`src/rtl/medf_frame_ctrl.sv`:
```
// medf_frame_ctrl
// Frame-level controller that walks a 3x3 median filter across an image.
// For each output pixel it accepts one window from the window generator,
// launches the filter, waits for its done pulse (watchdog-bounded), and
// emits one output strobe. Row/column counters track the raster position.
//
// Optional build macro: MEDF_BORDER_BYPASS_EN
//   When defined, border pixels (first/last row, first/last column) bypass
//   the filter. The window centre pixel is copied straight to the output.
//   When undefined, every pixel goes through the filter and no border
//   decode exists.
module medf_frame_ctrl #(
    parameter int IMG_W   = 640,
    parameter int IMG_H   = 480,
    parameter int TIMEOUT = 15
) (
    input  logic       CLK,
    input  logic       RSTn,
    input  logic       start,
    input  logic       win_vld,
    output logic       win_rdy,
    input  logic [7:0] center_pix,
    output logic       medf_start,
    input  logic       medf_done,
    input  logic [7:0] medf_data,
    output logic       pix_out_vld,
    output logic [7:0] pix_out,
    output logic       busy,
    output logic       frame_done,
    output logic       err_tmo
);

    localparam int COL_W = (IMG_W > 1) ? $clog2(IMG_W) : 1;
    localparam int ROW_W = (IMG_H > 1) ? $clog2(IMG_H) : 1;
    localparam int WD_W  = (TIMEOUT > 0) ? $clog2(TIMEOUT + 1) : 1;

    localparam logic [COL_W-1:0] COL_LAST = COL_W'(IMG_W - 1);
    localparam logic [ROW_W-1:0] ROW_LAST = ROW_W'(IMG_H - 1);
    // The watchdog fires in the RUN cycle where the count equals TIMEOUT-1,
    // i.e. on the TIMEOUT-th consecutive RUN cycle without a done pulse.
    localparam logic [WD_W-1:0]  WD_LAST  = WD_W'(TIMEOUT - 1);

    typedef enum logic [1:0] {
        IDLE   = 2'd0,
        ACCEPT = 2'd1,
        RUN    = 2'd2,
        OUT    = 2'd3
    } state_t;

    state_t           r_state;
    state_t           w_state_nxt;

    logic [COL_W-1:0] r_col;
    logic [COL_W-1:0] w_col_nxt;
    logic [ROW_W-1:0] r_row;
    logic [ROW_W-1:0] w_row_nxt;
    logic [WD_W-1:0]  r_wdog;
    logic [WD_W-1:0]  w_wdog_nxt;
    logic [7:0]       r_pix;
    logic [7:0]       w_pix_nxt;
    logic             r_err;
    logic             w_err_nxt;

    logic             w_last_col;
    logic             w_last_row;
    logic             w_last_pix;
    logic             w_wdog_exp;

    assign w_last_col = (r_col == COL_LAST);
    assign w_last_row = (r_row == ROW_LAST);
    assign w_last_pix = w_last_col && w_last_row;
    assign w_wdog_exp = (r_wdog == WD_LAST);

`ifdef MEDF_BORDER_BYPASS_EN
    logic w_border;
    assign w_border = (r_row == '0) || w_last_row || (r_col == '0) || w_last_col;
`else
    // The centre pixel is only needed by the bypass path.
    logic w_unused_center;
    assign w_unused_center = &{1'b0, center_pix};
`endif

    // State and datapath registers; reset returns the block to a quiet idle.
    always_ff @(posedge CLK or negedge RSTn) begin
        if (!RSTn) begin
            r_state <= IDLE;
            r_col   <= '0;
            r_row   <= '0;
            r_wdog  <= '0;
            r_pix   <= 8'h00;
            r_err   <= 1'b0;
        end else begin
            r_state <= w_state_nxt;
            r_col   <= w_col_nxt;
            r_row   <= w_row_nxt;
            r_wdog  <= w_wdog_nxt;
            r_pix   <= w_pix_nxt;
            r_err   <= w_err_nxt;
        end
    end

    // Next-state, counter updates and per-state outputs.
    always_comb begin
        w_state_nxt = r_state;
        w_col_nxt   = r_col;
        w_row_nxt   = r_row;
        w_wdog_nxt  = '0;
        w_pix_nxt   = r_pix;
        w_err_nxt   = r_err;
        win_rdy     = 1'b0;
        medf_start  = 1'b0;
        pix_out_vld = 1'b0;
        frame_done  = 1'b0;

        case (r_state)
            IDLE: begin
                if (start) begin
                    w_state_nxt = ACCEPT;
                    w_col_nxt   = '0;
                    w_row_nxt   = '0;
                    w_err_nxt   = 1'b0;
                end
            end

            ACCEPT: begin
                win_rdy = 1'b1;
                if (win_vld) begin
`ifdef MEDF_BORDER_BYPASS_EN
                    if (w_border) begin
                        w_pix_nxt   = center_pix;
                        w_state_nxt = OUT;
                    end else begin
                        medf_start  = 1'b1;
                        w_state_nxt = RUN;
                    end
`else
                    medf_start  = 1'b1;
                    w_state_nxt = RUN;
`endif
                end
            end

            RUN: begin
                // A done pulse on the watchdog's final cycle still wins.
                if (medf_done) begin
                    w_pix_nxt   = medf_data;
                    w_state_nxt = OUT;
                end else if (w_wdog_exp) begin
                    w_err_nxt   = 1'b1;
                    w_pix_nxt   = 8'h00;
                    w_state_nxt = OUT;
                end else begin
                    w_wdog_nxt  = r_wdog + WD_W'(1);
                end
            end

            OUT: begin
                pix_out_vld = 1'b1;
                if (w_last_pix) begin
                    frame_done  = 1'b1;
                    w_col_nxt   = '0;
                    w_row_nxt   = '0;
                    w_state_nxt = IDLE;
                end else if (w_last_col) begin
                    w_col_nxt   = '0;
                    w_row_nxt   = r_row + ROW_W'(1);
                    w_state_nxt = ACCEPT;
                end else begin
                    w_col_nxt   = r_col + COL_W'(1);
                    w_state_nxt = ACCEPT;
                end
            end

            default: begin
                w_state_nxt = IDLE;
            end
        endcase
    end

    assign busy    = (r_state != IDLE);
    assign pix_out = r_pix;
    assign err_tmo = r_err;

endmodule

```
`config.mk`:
```
export PLATFORM = ihp-sg13g2
export DESIGN_NAME = medf_frame_ctrl
export DESIGN_NICKNAME = d
export VERILOG_FILES = /design/src/rtl/medf_frame_ctrl.sv
export SDC_FILE = /design/constraint.sdc
export NUM_CORES = 1
export LEC_CHECK = 0
export BUFFER_PORTS_ARGS = -buffer_cell sg13g2_buf_2
export CORE_UTILIZATION = 43
export CTS_CLUSTER_DIAMETER = 50
export CTS_CLUSTER_SIZE = 6
export DETAILED_ROUTE_END_ITERATION = 8
export PLACE_DENSITY_LB_ADDON = 0.15
export SKIP_CTS_REPAIR_TIMING = 1
export SYNTH_ARGS = -nofsm -noshare
export SYNTH_HDL_FRONTEND = slang
export SYNTH_SLANG_ARGS = --single-unit
```
`constraint.sdc`:
```
create_clock -name CLK -period 2.54 [get_ports CLK]
set_input_delay 0.127 -clock CLK [delete_from_list [all_inputs] [get_ports CLK]]
set_output_delay 0.127 -clock CLK [all_outputs]
set_load 0.01 [all_outputs]
```
==> impl_metrics.env, run 1 <==
export IMPL_worst_r2r_endpoint="r_row[5]"
export IMPL_ys_flop_type="dfrbpq_1"
export IMPL_vias=1481
export IMPL_crit_path_start="r_col[1]"
export IMPL_powerDensity_nw_per_um2=444.2
export IMPL_synth_seq_cells=34
export IMPL_yosysWarnings=1
export IMPL_start_kind="register"
export IMPL_whs_ns=0.08553
export IMPL_drive_above_1_share_pct=14.96
export IMPL_place_area_um2=3302
export IMPL_switching_share_pct=24.68
export IMPL_outcome="finished clean"
export IMPL_max_vdd_ir_drop_v=0.003207
export IMPL_drv_slew=0
export IMPL_die_height_um=119.4
export IMPL_n_antenna_cell=0
export IMPL_ant_nets=0
export IMPL_firstDrtPassIters=4
export IMPL_path_class="register to output pin"
export IMPL_cts_sinks=34
export IMPL_drv_fanout=0
export IMPL_rows=21
export IMPL_final_area_um2=3466
export IMPL_core_area_um2=6668
export IMPL_first_iter_violations=122
export IMPL_min_period_over_period_pct=61.48
export IMPL_fin_crit_ns=1.561
export IMPL_crit_end="frame_done"
export IMPL_port_buffers=26
export IMPL_grt_pass1_wl_um=9208
export IMPL_fillers=397
export IMPL_cts_tree="built"
export IMPL_wl_per_cell_um=23.65
export IMPL_layout_commonest_cell="dfrbpq_1"
export IMPL_clk_pin_slew_ns=0.04
export IMPL_tap_cell_count=0
export IMPL_hold_violations=0
export IMPL_start_util_pct=45.99
export IMPL_antenna_found_initial=0
export IMPL_switching_power_mw=0.3799
export IMPL_die_area_um2=14270
export IMPL_synth_area_um2=3066
export IMPL_die_w_um=119.4
export IMPL_fin_setup_tns_ns=0
export IMPL_hp_class="primary input to register"
export IMPL_drt_total_wl_um=5535
export IMPL_place_congestion=0.4544
export IMPL_cp_required_ns=2.41
export IMPL_pwr_share_comb_pct=21.1
export IMPL_post_dp_hpwl_um=4155
export IMPL_first_global_vias=1533
export IMPL_drc_errors=0
export IMPL_clock_path_buffers=2
export IMPL_tightest_slew_ns=0.3794
export IMPL_rsz0062_at_grt="false"
export IMPL_fmax_mhz=640.4
export IMPL_layout_common_cells="dfrbpq_1 (34), o21ai_1 (26), buf_2 (26), inv_1 (24)"
export IMPL_nNetsFinal=251
export IMPL_root_buffer="buf_4"
export IMPL_power_share_clock_pct=17.6
export IMPL_area_growth_pct=13.02
export IMPL_ys_seq_area_share_pct=54.33
export IMPL_fin_skew_ns=0.004142
export IMPL_crit_fanout=7
export IMPL_internal_power_mw=1.159
export IMPL_viasPerCell=6.329
export IMPL_seqPwrFrac_pct=61.4
export IMPL_syn_area_per_cell_um2=16.05
export IMPL_finalSetupViolations=0
export IMPL_drv_cap=0
export IMPL_reg2reg_slack_ns=1.00
export IMPL_syn_nets=212
export IMPL_reg2regPathDepth=6
export IMPL_ctsHtreeMaxLevel=3
export IMPL_grt_overflow=0
export IMPL_grt_max_degree=9
export IMPL_end_kind="output pin"
export IMPL_p_leak_nw=212.0
export IMPL_cts_buffers=9
export IMPL_synth_distinct_cells=23
export IMPL_cp_arrival_ns=1.43
export IMPL_ios=35
export IMPL_regToRegStartpoint="r_col[1]"
export IMPL_clk_latency_ns=0.22
export IMPL_relSlewSlack_pct=84.87
export IMPL_grt_use_total_pct=5.791
export IMPL_synth_cells=191
export IMPL_p_total_mw=1.539
metal layers:
metal   track usage [%]  routed length, um  vias up
Metal2            14.88               2977      685
Metal3            8.987               2478       27
Metal4                0                 79        0
Metal5                0                  0        -
Metal1                -                  -      769
flip-flops by register name, summed over array words and instances, names as in the netlist:
register  flops
r_col        10
err_tmo       1
pix_out       8
r_row         9
r_state       2
r_wdog        4
cell usage after synthesis, drive strengths merged (3+ instances only):
library cell,count,area [um^2]
nand3,8,72.58
nand4,4,43.55
nor2b,5,45.36
nor2,17,123.4
a22oi,12,130.2
and2,8,72.58
a21oi,10,90.72
inv,18,97.98
buf,7,65.32
o21ai,26,235.9
nand2,17,123.4
nor3,4,36.29
dfrbpq,34,1666
a21o,7,88.91
nand3b,3,38.10
worst max-delay path: stages (launching register included):
cell	delay, ns
dfrbpq_1	0.22
nand4_1	0.30
or4_1	0.36
nor2_1	0.13
and2_1	0.11
buf_2	0.08
worst min-delay path by stage:
stage	start	to	slack (ns)	cells after the start
floorplan	RSTn	err_tmo	0.22	0
global placement	r_col[3]	r_col[3]	0.29	1
detailed placement	r_col[3]	r_col[3]	0.29	1
CTS	medf_data[5]	pix_out[5]	0.07	3
global route	medf_data[0]	pix_out[0]	0.07	3
finish	medf_data[5]	pix_out[5]	0.09	3
metrics by stage:
step | setup slack [ns] | instances | util, %
2_1_floorplan | 1.318 | 191 | -
3_3_place_gp | 1.036 | 219 | 49.52
3_5_place_dp | 1.031 | 219 | 49.52
4_1_cts | 0.9812 | 234 | 51.97
5_1_grt | 0.8479 | 234 | 51.97
6_report | 0.9785 | 234 | 51.97
layout make-up:
cell class	count	area, um^2	share of cell area, %
Sequential cell	34	1666	48.06
Multi-Input combinational cell	132	1237	35.71
Clock inverter	6	32.66	0.9424
Inverter	18	97.98	2.827
Timing Repair Buffer	35	301.2	8.691
Clock buffer	9	130.6	3.770
logic make-up after synthesis:
kind of cell	count (synthesis)	synth area share (%)
AOI/OAI and AO/OA	55	17.80
xor gates and xnor gates	3	1.420
buffers and inverters	25	5.326
DFF	34	54.33
and+or+nand+nor	74	21.13
power groups by stage:
stage	Clock, mW	Combinational [mW]	Sequential [mW]
4_1_cts	0.281	0.323	0.944
2_1_floorplan	0	0.188	0.950
5_1_grt	0.303	0.362	0.953
3_3_place_gp	0	0.312	0.945
6_report	0.270	0.324	0.944
3_5_place_dp	0	0.320	0.952
Note: power is estimated with default switching activity, not from simulation.
==> inputs of run 2 (changes only) <==
clock period = 1.34 ns   (was 2.54 ns; I/O delays follow)
==> impl_metrics.env, run 2 (synthesis gave the netlist of run 1 again) <==
export IMPL_outcome="finished clean"
export IMPL_fin_setup_tns_ns=0
export IMPL_layout_common_cells="o21ai_1 (26), dfrbpq_1 (26), buf_2 (26), inv_1 (24), nand2_1 (17)"
export IMPL_die_height_um=119.4
export IMPL_clk_pin_slew_ns=0.04
export IMPL_drive_above_1_share_pct=19.50
export IMPL_fmax_mhz=825.1
export IMPL_die_w_um=119.4
export IMPL_vias=1491
export IMPL_wl_metal2_um=2888
export IMPL_min_period_over_period_pct=90.44
export IMPL_grt_use_total_pct=5.675
export IMPL_cts_buffers=9
export IMPL_end_kind="output pin"
export IMPL_place_inst=225
export IMPL_clock_path_buffers=2
export IMPL_grt_max_degree=9
export IMPL_antenna_found_initial=0
export IMPL_nNetsFinal=258
export IMPL_crit_fanout=6
export IMPL_ios=35
export IMPL_drv_slew=0
export IMPL_tightest_slew_ns=0.3942
export IMPL_first_global_vias=1464
export IMPL_finalSetupViolations=0
export IMPL_relSlewSlack_pct=84.28
export IMPL_start_util_pct=45.99
export IMPL_hp_class="primary input to register"
export IMPL_drc_errors=0
export IMPL_final_area_um2=3551
export IMPL_reg2reg_slack_ns=0.20
export IMPL_port_buffers=26
export IMPL_cp_arrival_ns=1.14
export IMPL_powerDensity_nw_per_um2=824.5
export IMPL_max_vdd_ir_drop_v=0.007090
export IMPL_largest_register_ffs=10
export IMPL_core_area_um2=6668
export IMPL_start_kind="register"
export IMPL_fin_crit_ns=1.212
export IMPL_drt_total_wl_um=5432
export IMPL_first_iter_violations=77
export IMPL_viasPerCell=6.187
export IMPL_area_growth_pct=15.80
export IMPL_regMostFlops="r_col"
export IMPL_firstDrtPassIters=4
export IMPL_path_class="register to output pin"
export IMPL_min_delay_start="medf_data[0]"
export IMPL_crit_end="frame_done"
export IMPL_place_area_um2=3346
export IMPL_grt_pass1_wl_um=8949
export IMPL_wl_metal4_um=153
export IMPL_p_total_mw=2.928
export IMPL_fin_skew_ns=0.005390
export IMPL_grt_overflow=0
export IMPL_wl_per_cell_um=22.54
export IMPL_clk_latency_ns=0.22
export IMPL_wl_metal3_um=2390
export IMPL_post_dp_hpwl_um=4093
export IMPL_place_congestion=0.4538
export IMPL_die_area_um2=14270
export IMPL_cts_tree="built"
export IMPL_worst_r2r_endpoint="r_row[7]"
export IMPL_n_antenna_cell=0
export IMPL_ant_nets=0
export IMPL_root_buffer="buf_4"
export IMPL_reg2regPathDepth=6
export IMPL_rows=21
export IMPL_hold_violations=0
export IMPL_p_leak_nw=209.4
export IMPL_ctsHtreeMaxLevel=3
export IMPL_rsz0062_at_grt="false"
export IMPL_cp_required_ns=1.27
export IMPL_whs_ns=0.02472
export IMPL_regToRegStartpoint="r_col[5]"
export IMPL_drv_cap=0
export IMPL_tap_cell_count=0
export IMPL_drv_fanout=0
export IMPL_cts_sinks=34
export IMPL_final_instance_count_excl_fill=241
export IMPL_crit_path_start="r_col[5]"
==> run 2: cell count changes in the layout (fill, tap and decap cells not counted), sizes merged <==
cell,before,now
buf,44,51
==> run 2: worst max-delay path, stage by stage (launching register included) <==
cell and delay, ns:
dfrbpq_2 0.21, nand3b_1 0.14, or4_1 0.22, buf_4 0.10
nor2_2 0.07, and2_1 0.10, buf_2 0.08
==> run 2: worst min path at each step <==
stage / slack (ns) / cells past startpoint / end
2_1_floorplan: 0.16 / 0 / err_tmo
3_3_place_gp: 0.25 / 3 / pix_out[1]
3_5_place_dp: 0.25 / 3 / pix_out[4]
4_1_cts: 0.01 / 3 / pix_out[4]
5_1_grt: 0.02 / 3 / pix_out[2]
6_report: 0.02 / 3 / pix_out[0]
==> run 2: layout make-up <==
class	instances	area, um^2
fillers	386	3117
flip-flops and latches	34	1680
multi-input cells	132	1250
repair buffers	42	359.3
clock buffers	9	130.6
inverters	18	97.98
clock inverters	6	32.66
==> run 2: through the flow <==
stage | setup WS, ns | utilization, %
floorplan | 0.1179 | -
global placement | 0.1643 | 50.18
detailed placement | 0.08352 | 50.18
CTS | -0.02854 | 52.63
global route | 0.01976 | 53.25
finish | 0.1281 | 53.25
==> run 2: metal layers <==
layer | GRT usage (%) | vias up | part of all wire [%]
Metal4 | 0.1332 | 0 | 2.8
Metal5 | 0 | - | 0
Metal2 | 14.78 | 682 | 53
Metal1 | - | 780 | -
Metal3 | 8.557 | 29 | 44
==> run 2: report_power, final <==
part           internal (mW)  switching [mW]
clock                  0.259           0.250
sequential              1.69           0.112
combinational          0.263           0.357
==> inputs of run 3 (changes only) <==
CORE_ASPECT_RATIO = 0.7   (was not set)
==> impl_metrics.env, run 3 (synthesis gave the netlist of run 1 again) <==
export IMPL_outcome="finished clean"
export IMPL_drive_above_1_share_pct=20.58
export IMPL_use_metal2_pct=14.13
export IMPL_seqPwrFrac_pct=61.2
export IMPL_tap_cell_count=0
export IMPL_fin_skew_ns=0.005515
export IMPL_grt_pass1_wl_um=8798
export IMPL_ios=35
export IMPL_cts_sinks=34
export IMPL_min_period_over_period_pct=95.56
export IMPL_metal4_usage_pct=0
export IMPL_die_w_um=135.9
export IMPL_area_growth_pct=17.16
export IMPL_hp_class="primary input to register"
export IMPL_rows=18
export IMPL_start_kind="register"
export IMPL_wl_per_cell_um=22.23
export IMPL_cts_buffers=9
export IMPL_clk_latency_ns=0.22
export IMPL_fillers=389
export IMPL_start_util_pct=44.92
export IMPL_whs_ns=0.02252
export IMPL_cp_required_ns=1.27
export IMPL_fin_setup_tns_ns=0
export IMPL_first_global_vias=1489
export IMPL_powerDensity_nw_per_um2=816.9
export IMPL_tightest_slew_ns=0.3940
export IMPL_ant_nets=0
export IMPL_antenna_found_initial=0
export IMPL_grt_overflow=0
export IMPL_first_iter_violations=137
export IMPL_end_kind="output pin"
export IMPL_final_instance_count_excl_fill=243
export IMPL_busiest_layer="Metal2"
export IMPL_root_buffer="buf_4"
export IMPL_regArea_um2=1677
export IMPL_fmax_mhz=781.0
export IMPL_multiInputGateArea_um2=1250
export IMPL_vias=1460
export IMPL_fin_crit_ns=1.280
export IMPL_place_area_um2=3360
export IMPL_drv_fanout=0
export IMPL_power_share_clock_pct=17.1
export IMPL_clk_pin_slew_ns=0.04
export IMPL_cp_cell_sequence="nand3b_1, or4_1, buf_4, nor2_2, and2_1, buf_2"
export IMPL_cp_arrival_ns=1.21
export IMPL_clock_path_buffers=2
export IMPL_layout_common_cells="buf_2 (29), dfrbpq_1 (28), o21ai_1 (26), inv_1 (24), nor2_1 (16)"
export IMPL_largest_register_ffs=10
export IMPL_ctsHtreeMaxLevel=3
export IMPL_pwr_share_comb_pct=21.6
export IMPL_drt_total_wl_um=5403
export IMPL_firstDrtPassIters=4
export IMPL_nNetsFinal=260
export IMPL_relSlewSlack_pct=84.28
export IMPL_p_leak_nw=219.7
export IMPL_die_area_um2=14360
export IMPL_n_antenna_cell=0
export IMPL_final_area_um2=3593
export IMPL_drc_errors=0
export IMPL_finalSetupViolations=0
export IMPL_cp_slowest_stage_delay_ns=0.25
export IMPL_regMostFlops="r_col"
export IMPL_place_congestion=0.4775
export IMPL_crit_fanout=6
export IMPL_dpl_worst_slack_ns=0.1220
export IMPL_core_area_um2=6826
export IMPL_internal_power_mw=2.233
export IMPL_post_dp_hpwl_um=4156
export IMPL_grt_max_degree=9
export IMPL_grt_use_total_pct=5.645
export IMPL_hold_violations=0
export IMPL_cts_tree="built"
export IMPL_path_class="register to output pin"
export IMPL_grt_use_metal3_pct=9.057
export IMPL_port_buffers=26
export IMPL_drv_cap=0
export IMPL_max_vdd_ir_drop_v=0.008118
export IMPL_drv_slew=0
export IMPL_die_height_um=105.7
export IMPL_worst_slack_ns=0.05954
export IMPL_place_inst=224
export IMPL_critPathSlowestCell="or4_1"
export IMPL_switching_share_pct=23.92
export IMPL_layout_commonest_cell="buf_2"
export IMPL_viasPerCell=6.008
export IMPL_switching_power_mw=0.7020
## run 3: cell count changes in the layout (fill, tap and decap cells not counted)
| cell | change |
|---|---|
| buf_2 | +3 |
| dfrbpq_1 | +2 |
| dlygate4sd3_1 | +1 |
| buf_8 | +1 |
| dfrbpq_2 | -2 |
| nand2_2 | +2 |
| nor3_1 | +1 |
| buf_1 | -3 |
| nand2_1 | -2 |
| nor3_2 | -1 |
## run 3: final timing paths
path	from	end	slack, ns	cells after the start
max in group asynchronous	RSTn	r_wdog[3]	0.95	2
setup / recovery	r_col[6]	frame_done	0.06	6
setup reg to reg	r_col[6]	r_row[4]	0.08	7
min in group asynchronous	RSTn	err_tmo	0.09	1
hold / removal	medf_data[4]	pix_out[4]	0.02	3
hold reg to reg	r_col[1]	r_col[1]	0.30	1
## run 3: final cells by class
cell class,count,area share [%]
repair buffers,44,11.26
multi-input cells,132,34.80
clock buffers,9,3.636
flip-flops and latches,34,46.67
clock inverters,6,0.9091
inverters,18,2.727
## run 3: per-layer routing
metal / wire, um / vias to the layer above
Metal1: - / 788
Metal2: 2936 / 654
Metal3: 2366 / 18
Metal4: 100 / 0
Metal5: 0 / -
## run 3: worst max-delay path: cells and delay by family (launching register included)
kind / cells / cell delay (ns)
AND/OR/NAND/NOR: 4 / 0.57
buffers and inverters: 2 / 0.19
flip-flops: 1 / 0.22
## run 3: per-stage QoR
step | util, % | total power, mW
5_1_grt | 52.63 | 3.097
4_1_cts | 51.62 | 2.949
3_3_place_gp | 49.23 | 2.410
2_1_floorplan | - | 2.155
6_report | 52.63 | 2.935
3_5_place_dp | 49.23 | 2.440
## run 3: power by group through the flow
stage / Sequential [mW] / Combinational (mW) / Clock, mW
after floorplan: 1.80 / 0.355 / 0
after global placement: 1.79 / 0.622 / 0
after detailed placement: 1.80 / 0.636 / 0
after CTS: 1.79 / 0.641 / 0.522
after global routing: 1.82 / 0.709 / 0.571
final: 1.80 / 0.635 / 0.503
